File: config.mk
export PLATFORM = ihp-sg13g2
export DESIGN_NAME = alu_exec_ctrl
export DESIGN_NICKNAME = d
export VERILOG_FILES = /design/src/rtl/alu_exec_ctrl.sv
export SDC_FILE = /design/constraint.sdc
export NUM_CORES = 1
export LEC_CHECK = 0
export BUFFER_PORTS_ARGS = -buffer_cell sg13g2_buf_2
export CORE_ASPECT_RATIO = 0.6
export CORE_MARGIN = 22
export CORE_UTILIZATION = 25
export DETAILED_ROUTE_END_ITERATION = 10
export HOLD_SLACK_MARGIN = 0.15
export PLACE_DENSITY = 0.43
export SLEW_MARGIN = 20
export SYNTH_ARGS = -nofsm -noshare
export SYNTH_HDL_FRONTEND = slang
export SYNTH_SLANG_ARGS = --single-unit
File: constraint.sdc
create_clock -name clk -period 1.28 [get_ports clk]
set_input_delay 0.256 -clock clk [delete_from_list [all_inputs] [get_ports clk]]
set_output_delay 0.256 -clock clk [all_outputs]
set_load 0.01 [all_outputs]
File: src/rtl/alu_exec_ctrl.sv
`default_nettype none
// ============================================================================
// alu_exec_ctrl : four-state execute sequencer around an external ALU
//                 (operand read, ALU drive, result capture, write-back/PSR).
// Revision      : 1.0
// ============================================================================
module alu_exec_ctrl #(
  parameter int NREGS = 16,
  parameter int WIDTH = 16
) (
  input  logic             clk,
  input  logic             reset,
  input  logic             in_valid,
  output logic             in_ready,
  input  logic [4:0]       in_op,
  input  logic [3:0]       in_rdest,
  input  logic [3:0]       in_rsrc,
  input  logic [7:0]       in_imm,
  input  logic             in_imm_en,
  input  logic             in_imm_signed,
  output logic [WIDTH-1:0] alu_rdest,
  output logic [WIDTH-1:0] alu_rsrc,
  output logic [4:0]       alu_opcode,
  input  logic [WIDTH-1:0] alu_out,
  input  logic [4:0]       alu_flags,
  output logic [4:0]       psr,
  output logic             wb_valid,
  output logic [3:0]       wb_addr,
  output logic [WIDTH-1:0] wb_data,
  input  logic [3:0]       dbg_addr,
  output logic [WIDTH-1:0] dbg_data
);

  localparam logic [4:0] c_OP_ADD  = 5'd0;
  localparam logic [4:0] c_OP_SUB  = 5'd1;
  localparam logic [4:0] c_OP_CMP  = 5'd2;
  localparam logic [4:0] c_OP_LAST = 5'd9;

  typedef enum logic [1:0] {
    S_IDLE = 2'd0,
    S_READ = 2'd1,
    S_EXEC = 2'd2,
    S_WB   = 2'd3
  } state_t;

  state_t           state_q;
  logic [4:0]       op_q;
  logic [3:0]       rdest_q;
  logic [3:0]       rsrc_q;
  logic [7:0]       imm_q;
  logic             imm_en_q;
  logic             imm_signed_q;
  logic [WIDTH-1:0] opa_q;
  logic [WIDTH-1:0] opb_q;
  logic [4:0]       aluop_q;
  logic [WIDTH-1:0] res_q;
  logic [4:0]       flags_q;
  logic [4:0]       psr_q;
  logic             wb_valid_q;
  logic [3:0]       wb_addr_q;
  logic             in_ready_q;
  logic [WIDTH-1:0] regs_q [NREGS];

  logic [WIDTH-1:0] imm_ext_d;
  logic [WIDTH-1:0] opb_d;
  logic             writes_d;
  logic [4:0]       psr_d;

  assign imm_ext_d = {{(WIDTH-8){imm_q[7] & imm_signed_q}}, imm_q};
  assign opb_d     = imm_en_q ? imm_ext_d : regs_q[rsrc_q];
  assign writes_d  = (op_q <= c_OP_LAST) && (op_q != c_OP_CMP);

  // Z is recomputed here: ADD/SUB report a zero result, CMP reports equality.
  always_comb begin
    psr_d = psr_q;
    if (op_q == c_OP_ADD || op_q == c_OP_SUB) begin
      psr_d = {flags_q[4], (res_q == '0), flags_q[2:0]};
    end else if (op_q == c_OP_CMP) begin
      psr_d = {flags_q[4], (opa_q == opb_q), flags_q[2:0]};
    end
  end

  always_ff @(posedge clk) begin
    if (reset) begin
      state_q      <= S_IDLE;
      op_q         <= '0;
      rdest_q      <= '0;
      rsrc_q       <= '0;
      imm_q        <= '0;
      imm_en_q     <= 1'b0;
      imm_signed_q <= 1'b0;
      opa_q        <= '0;
      opb_q        <= '0;
      aluop_q      <= '0;
      res_q        <= '0;
      flags_q      <= '0;
      psr_q        <= '0;
      wb_valid_q   <= 1'b0;
      wb_addr_q    <= '0;
      in_ready_q   <= 1'b1;
      for (int i = 0; i < NREGS; i++) begin
        regs_q[i] <= '0;
      end
    end else begin
      case (state_q)
        S_IDLE: begin
          if (in_valid) begin
            op_q         <= in_op;
            rdest_q      <= in_rdest;
            rsrc_q       <= in_rsrc;
            imm_q        <= in_imm;
            imm_en_q     <= in_imm_en;
            imm_signed_q <= in_imm_signed;
            in_ready_q   <= 1'b0;
            state_q      <= S_READ;
          end
        end
        S_READ: begin
          opa_q   <= regs_q[rdest_q];
          opb_q   <= opb_d;
          aluop_q <= op_q;
          state_q <= S_EXEC;
        end
        S_EXEC: begin
          res_q      <= alu_out;
          flags_q    <= alu_flags;
          wb_addr_q  <= rdest_q;
          wb_valid_q <= writes_d;
          state_q    <= S_WB;
        end
        S_WB: begin
          if (wb_valid_q) begin
            regs_q[wb_addr_q] <= res_q;
          end
          psr_q      <= psr_d;
          wb_valid_q <= 1'b0;
          in_ready_q <= 1'b1;
          state_q    <= S_IDLE;
        end
        default: begin
          wb_valid_q <= 1'b0;
          in_ready_q <= 1'b1;
          state_q    <= S_IDLE;
        end
      endcase
    end
  end

  assign in_ready   = in_ready_q;
  assign alu_rdest  = opa_q;
  assign alu_rsrc   = opb_q;
  assign alu_opcode = aluop_q;
  assign psr        = psr_q;
  assign wb_valid   = wb_valid_q;
  assign wb_addr    = wb_addr_q;
  assign wb_data    = res_q;
  assign dbg_data   = regs_q[dbg_addr];

endmodule
`default_nettype wire

==> load_flow_metrics.sql, run 1 <==
INSERT INTO impl_metrics (metric_group, metric, value, unit) VALUES
('detailed_routing', 'post_drt_via_cell_ratio', '6.11', ''),
('detailed_routing', 'drt_first_iter_violations', '1007', ''),
('sta', 'post-route-min-period', '1380', 'ps'),
('setup_path', 'worst-path-max-fanout', '5', ''),
('floorplanning', 'tap_cells', '0', ''),
('floorplanning', 'chipWidth', '557', 'um'),
('placement', 'detail_placement_hpwl', '92300', 'um'),
('detailed_routing', 'wl_per_cell', '41.0', 'um'),
('sta', 'setup_viol_count_final', '25', ''),
('min_path', 'min_path_type', 'input port to flip-flop', ''),
('cts', 'cts.reportedPaths.clkPinSlew', '30', 'ps'),
('setup_path', 'endpoint_kind', 'output pin', ''),
('cts', 'clock_latency', '290', 'ps'),
('floorplanning', 'num_rows', '81', ''),
('sta', 'hold_violations', '0', ''),
('detailed_routing', 'final_wirelength', '122000', 'um'),
('floorplanning', 'initial_core_util', '25.2', '%'),
('sta', 'drv_fanout', '0', ''),
('detailed_routing', 'metal3_wirelength', '59600', 'um'),
('finish', 'antenna-diode-count', '0', ''),
('detailed_routing', 'drt.antenna.violating_nets', '0', ''),
('synth', 'syn-mean-instance-area', '19.5', 'um^2'),
('detailed_routing', 'wl_metal2', '58400', 'um'),
('setup_path', 'timing.reg2reg.setup_slack', '-90', 'ps'),
('detailed_routing', 'dr.pass1.iters', '7', ''),
('sta', 'finalCritPeriodShare', '108', '%'),
('run_status', 'outcome', 'finished with violations', ''),
('placement', 'placedCellCount', '2713', ''),
('pwr', 'power.density', '535', 'nW/um^2'),
('global_route', 'first_global_vias', '18811', ''),
('pwr', 'peakVddDrop', '29300', 'uV'),
('sta', 'layout_setup_ws', '-103', 'ps'),
('setup_path', 'reg2reg_depth', '8', ''),
('setup_path', 'cp-startpoint', 'dbg_addr[2]', ''),
('floorplanning', 'i_o_pins', '131', ''),
('floorplanning', 'core_area', '157000', 'um^2'),
('sta', 'slew_worst_pin', '317', 'ps'),
('finish', 'final-instance-count-excl-fill', '2967', ''),
('cts', 'max-clock-path-buffers', '3', ''),
('sta', 'whs', '194', 'ps'),
('synth', 'yosysSeqAreaShare', '43.7', '%'),
('setup_path', 'timing.critical_path.arrival', '1130', 'ps'),
('placement', 'port-buffer-count', '129', ''),
('finish', 'area.growth.synth_to_final', '34.4', '%'),
('synth', 'number_of_synthesized_register_bits', '353', ''),
('sta', 'slew_headroom', '87.4', '%'),
('sta', 'final_max_slew_viol_count', '0', ''),
('job', 'timing.max_cap.violations', '0', ''),
('floorplanning', 'floorplan.die.height', '352', 'um'),
('sta', 'rsz0062_at_grt', 'true', ''),
('setup_path', 'worst_setup_path_start_kind', 'input port', ''),
('cts', 'number_of_buffers_created_by_cts', '54', ''),
('synth', 'ys.warnings.count', '1', ''),
('global_route', 'grt_first_pass_wirelength', '168000', 'um'),
('setup_path', 'rr_endpoint', 'alu_rsrc[3]', ''),
('setup_path', 'worst_path_class_setup', 'input port to output pin', ''),
('global_route', 'grt.total_usage', '7.82', '%'),
('cts', 'cts.sink_count', '353', ''),
('detailed_routing', 'wl_metal4', '3500', 'um'),
('detailed_routing', 'drc', '0', ''),
('synth', 'synthesis.area', '39500', 'um^2'),
('placement', 'place.gp.congestion', '0.496', ''),
('synth', 'post_synth_inst_count', '2023', ''),
('finish', 'nNetsFinal', '3015', ''),
('finish', 'drive_above_1_share', '31.0', '%'),
('global_route', 'grt.overflow.total', '0', ''),
('sta', 'finalClockSkew', '8.17', 'ps'),
('setup_path', 'crit_required', '1020', 'ps'),
('setup_path', 'setup.worst_path.end', 'dbg_data[1]', ''),
('run_status', 'violations', 'negative setup slack', ''),
('cts', 'root_cell_of_the_clock_tree', 'sg13g2_buf_16', ''),
('global_route', 'antenna_found_initial', '1', ''),
('detailed_routing', 'vias', '18138', ''),
('cts', 'h-tree-depth', '3', ''),
('sta', 'timing.fmax', '723', 'MHz'),
('cts', 'cts_tree', 'built', ''),
('global_route', 'grt_start_max_net_pins', '9', ''),
('floorplanning', 'die_area', '196000', 'um^2'),
('synth', 'netlist-cell-type-count', '35', ''),
('detailed_routing', 'dr.max_layer_used', 'Metal5', ''),
('pwr', 'cellLeakagePower', '6.91', 'uW');
sequential cells by signal, indices dropped and copies added (netlist names), 2 cells and up, named ones only:
| register | cells |
|---|---|
| regs_q | 256 |
| alu_rdest | 16 |
| alu_rsrc | 16 |
| wb_data | 16 |
| imm_q | 8 |
| alu_opcode | 5 |
| op_q | 5 |
| psr | 5 |
| flags_q | 4 |
| rdest_q | 4 |
| rsrc_q | 4 |
| wb_addr | 4 |
| state_q | 2 |
per-stage QoR:
step	total power (uW)	util (%)	setup TNS (ps)	cell area (um^2)	setup slack, ps
2_1_floorplan	17000	-	-893	42100	-55.8
5_1_grt	29200	33.8	-5080	53200	-212
6_report	28400	33.8	-1130	53200	-103
3_5_place_dp	17900	29.3	-7240	46000	-308
3_3_place_gp	17900	29.3	-6440	46000	-293
4_1_cts	28400	32.6	-2540	51200	-188
layer usage:
metal,GRT usage (%),up-vias
Metal3,14.3,383
Metal1,-,9218
Metal4,0.317,14
Metal5,0,-
Metal2,16.9,8523
cells by family after synthesis:
logic type	after synthesis	share of synthesized area [%]
xor+xnor	16	0.587
flops	353	43.7
simple gates	745	15.1
other cells	1	0.0184
mux	243	21.4
compound gates	427	10.1
buf+inv	238	9.01
where the power goes:
part	internal, uW	switching, uW
registers	15100	60.2
logic	1710	1260
clock network	6590	3670
how the worst min path moves through the flow:
stage	cells after the start	slack (ps)	start	to
final	3	190	in_rdest[2]	rdest_q[2]
after global routing	3	150	in_rdest[2]	rdest_q[2]
after CTS	3	150	in_rdest[2]	rdest_q[2]
after detailed placement	2	290	flags_q[0]	flags_q[0]
after global placement	2	290	flags_q[4]	flags_q[4]
after floorplan	2	280	imm_q[2]	imm_q[2]
cells in the final DEF (no fill, tap or decap), drive strengths merged, types with 9 or more instances in the layout:
cell type and instances:
nand2 632, a22oi 32, a21oi 99, xnor2 16, nand2b 16, buf 784
nor4 9, nor2 33, dlygate4sd3 41, a221oi 10, nor2b 14, mux4 204
o21ai 282, tiehi 353, and2 14, mux2 39, dfrbpq 353
critical path, cell delays in order:
cell	delay, ps
sg13g2_buf_16	60
sg13g2_buf_16	70
sg13g2_buf_8	80
sg13g2_mux4_1	230
sg13g2_mux4_1	290
sg13g2_buf_2	120
synth_stat cells:
cell type	n	share of area [%]
sg13g2_nor3_2	1	0.041
sg13g2_mux4_1	204	20
sg13g2_nor4_1	7	0.19
sg13g2_a21o_1	4	0.13
sg13g2_a21oi_1	99	2.3
sg13g2_a221oi_1	10	0.37
sg13g2_nand3_1	6	0.14
sg13g2_nand2b_1	16	0.37
sg13g2_buf_4	54	2.0
sg13g2_nand4_1	6	0.17
sg13g2_nand2_1	549	10
sg13g2_nor2_2	6	0.17
sg13g2_or4_1	2	0.073
sg13g2_buf_1	69	1.3
sg13g2_inv_1	3	0.041
sg13g2_nor2_1	27	0.50
sg13g2_nand2_2	83	2.3
sg13g2_and2_1	14	0.32
sg13g2_nand3b_1	4	0.13
sg13g2_or2_1	1	0.023
sg13g2_tiehi	1	0.018
sg13g2_nor4_2	2	0.11
sg13g2_inv_2	1	0.018
sg13g2_buf_2	34	0.78
sg13g2_nor3_1	6	0.14
sg13g2_xnor2_1	16	0.59
sg13g2_buf_16	6	0.69
sg13g2_and3_2	1	0.032
sg13g2_dfrbpq_1	353	44
sg13g2_nor2b_1	12	0.28
sg13g2_mux2_1	39	1.8
sg13g2_buf_8	71	4.2
sg13g2_nor2b_2	2	0.064
sg13g2_a22oi_1	32	0.88
sg13g2_o21ai_1	282	6.5
area by class of cell:
class	count	area, um^2
fillers	9984	104000
multi-input cells	1431	19100
flip-flops and latches	353	17700
repair buffers	767	11100
clock buffers	58	2630
tie cells	353	2560
inverters	4	23.6
clock inverters	1	5.44
what timing repair did:
item | 4_1_cts | 5_1_grt
endpoints found under the setup margin | 47 | 163
gates resized for setup | 290 | 206
hold endpoints to repair | 43 | 0
setup buffers | 103 | 66
pin swaps | 25 | 53
hold buffers | 41 | 0
No activity file was read; power rests on OpenSTA's default activity.
==> run 2, diff against run 1 <==
--- a/constraint.sdc
+++ b/constraint.sdc
@@ -3,2 +3,2 @@
 set_output_delay 0.256 -clock clk [all_outputs]
-set_load 0.01 [all_outputs]
+set_load 0.05 [all_outputs]
==> load_flow_metrics.sql, run 2 (synthesis results as in run 1) <==
INSERT INTO impl_metrics (metric_group, metric, value, unit) VALUES
('run_status', 'outcome', 'finished with violations', ''),
('run_status', 'violations', 'negative setup slack', ''),
('global_route', 'first_global_vias', '18572', ''),
('cts', 'root_cell_of_the_clock_tree', 'sg13g2_buf_16', ''),
('sta', 'finalCritPeriodShare', '113', '%'),
('pwr', 'total_power', '28500', 'uW'),
('cts', 'max-clock-path-buffers', '3', ''),
('placement', 'place.gp.congestion', '0.497', ''),
('setup_path', 'timing.critical_path.arrival', '1190', 'ps'),
('setup_path', 'endpoint_kind', 'output pin', ''),
('detailed_routing', 'post_drt_via_cell_ratio', '6.10', ''),
('global_route', 'grt.total_usage', '7.72', '%'),
('sta', 'setup_viol_count_final', '16', ''),
('floorplanning', 'die_area', '196000', 'um^2'),
('detailed_routing', 'wl_per_cell', '41.0', 'um'),
('setup_path', 'worst_path_class_setup', 'flip-flop to output pin', ''),
('finish', 'layout.cells.most_common', 'sg13g2_nand2_1', ''),
('placement', 'detailedPlace.worstSlack', '-370', 'ps'),
('floorplanning', 'tap_cells', '0', ''),
('sta', 'rsz0062_at_grt', 'true', ''),
('sta', 'slew_headroom', '88.2', '%'),
('min_path', 'hp-start', 'alu_opcode[2]', ''),
('pwr', 'power.density', '547', 'nW/um^2'),
('setup_path', 'worst_setup_path_start_kind', 'flip-flop', ''),
('sta', 'final_max_slew_viol_count', '0', ''),
('cts', 'cts.reportedPaths.clkPinSlew', '30', 'ps'),
('detailed_routing', 'drc', '0', ''),
('setup_path', 'cp-startpoint', 'regs_q[10][6]', ''),
('cts', 'h-tree-depth', '3', ''),
('global_route', 'antenna_found_initial', '1', ''),
('placement', 'placed_cell_area', '46500', 'um^2'),
('finish', 'register_with_the_highest_flop_count', 'regs_q', ''),
('detailed_routing', 'dr.pass1.iters', '4', ''),
('floorplanning', 'num_rows', '81', ''),
('cts', 'clock_latency', '300', 'ps'),
('global_route', 'grt_start_max_net_pins', '9', ''),
('detailed_routing', 'drt.antenna.violating_nets', '0', ''),
('setup_path', 'worst-path-max-fanout', '4', ''),
('job', 'timing.max_cap.violations', '0', ''),
('finish', 'drive_above_1_share', '26.7', '%'),
('sta', 'hold_violations', '0', ''),
('cts', 'number_of_buffers_created_by_cts', '54', ''),
('finish', 'filler_cell_count', '10034', ''),
('setup_path', 'crit_required', '1020', 'ps'),
('floorplanning', 'initial_core_util', '25.2', '%'),
('sta', 'drv_fanout', '0', ''),
('placement', 'detail_placement_hpwl', '93400', 'um'),
('global_route', 'grt.overflow.total', '0', ''),
('detailed_routing', 'final_wirelength', '120000', 'um'),
('finish', 'antenna-diode-count', '0', ''),
('finish', 'nNetsFinal', '2969', ''),
('sta', 'timing.fmax', '693', 'MHz'),
('pwr', 'peakVddDrop', '39200', 'uV'),
('floorplanning', 'floorplan.die.height', '352', 'um'),
('floorplanning', 'chipWidth', '557', 'um'),
('sta', 'slew_worst_pin', '296', 'ps'),
('sta', 'post-route-min-period', '1440', 'ps'),
('finish', 'largest_register_ffs', '256', ''),
('setup_path', 'r2r-start', 'wb_addr[3]', ''),
('sta', 'finalClockSkew', '9.50', 'ps'),
('finish', 'area.growth.synth_to_final', '31.7', '%'),
('detailed_routing', 'drt_first_iter_violations', '864', ''),
('floorplanning', 'i_o_pins', '131', ''),
('pwr', 'cellLeakagePower', '6.95', 'uW'),
('detailed_routing', 'vias', '17824', ''),
('cts', 'cts.sink_count', '353', ''),
('cts', 'cts_tree', 'built', ''),
('min_path', 'min_path_type', 'flip-flop to flip-flop', ''),
('finish', 'final_design_area_no_fill', '52100', 'um^2'),
('sta', 'layout_setup_ws', '-163', 'ps'),
('global_route', 'grt_first_pass_wirelength', '166000', 'um'),
('floorplanning', 'core_area', '157000', 'um^2'),
('placement', 'port-buffer-count', '129', ''),
('finish', 'mostFrequentLayoutCells', 'sg13g2_nand2_1 (536), sg13g2_tiehi (353), sg13g2_o21ai_1 (282)', '');
## run 2: per-layer routing
| layer | global-route usage [%] | vias to the layer above | wire length [um] | share of wire (%) |
|---|---|---|---|---|
| Metal4 | 0.0921 | 5 | 2380 | 2.0 |
| Metal5 | 0.0445 | - | 38 | 0.032 |
| Metal2 | 16.1 | 8374 | 55400 | 46 |
| Metal1 | - | 9103 | - | - |
| Metal3 | 14.7 | 342 | 61800 | 52 |
## run 2: stage by stage
step	util, %	TNS (ps)	hold slack [ps]	cells
after floorplan	-	0	275	2375
after global placement	29.6	-6320	291	2742
after detailed placement	29.6	-7620	294	2743
after CTS	32.3	-3060	265	2871
after global routing	33.1	-5040	271	2921
final	33.1	-1890	298	2921
## run 2: critical path, cell delays in order, from the launching register on
cell and delay, ps:
sg13g2_dfrbpq_1 230, sg13g2_mux4_1 210, sg13g2_mux4_1 310, sg13g2_buf_8 140
## run 2: final timing paths
check	to	slack [ps]	cells after the start
setup / recovery	dbg_data[6]	-160	3
hold / removal	alu_opcode[2]	300	2
setup reg to reg	regs_q[6][1]	30	8
hold reg to reg	alu_opcode[2]	300	2
## run 2: final cells by class
class	instances	area [um^2]	share of cell area, %
Clock inverter	1	5.44	0.0105
Timing Repair Buffer	721	10400	19.9
Inverter	4	23.6	0.0453
Multi-Input combinational cell	1431	18900	36.4
Clock buffer	58	2630	5.05
Tie cell	353	2560	4.92
Sequential cell	353	17600	33.7
## run 2: timing repair
item	4_1_cts	5_1_grt
setup buffers	29	56
setup endpoints to repair	46	171
hold buffers	44	0
gates cloned	0	0
pin swaps	7	41
gates resized for setup	170	157
endpoints found under the hold margin	48	0
## run 2: power breakdown
group          internal, uW  switching, uW  total, uW
Clock                  6590           3680      10300
Sequential            15100           78.2      15200
Combinational          1660           1340       3000
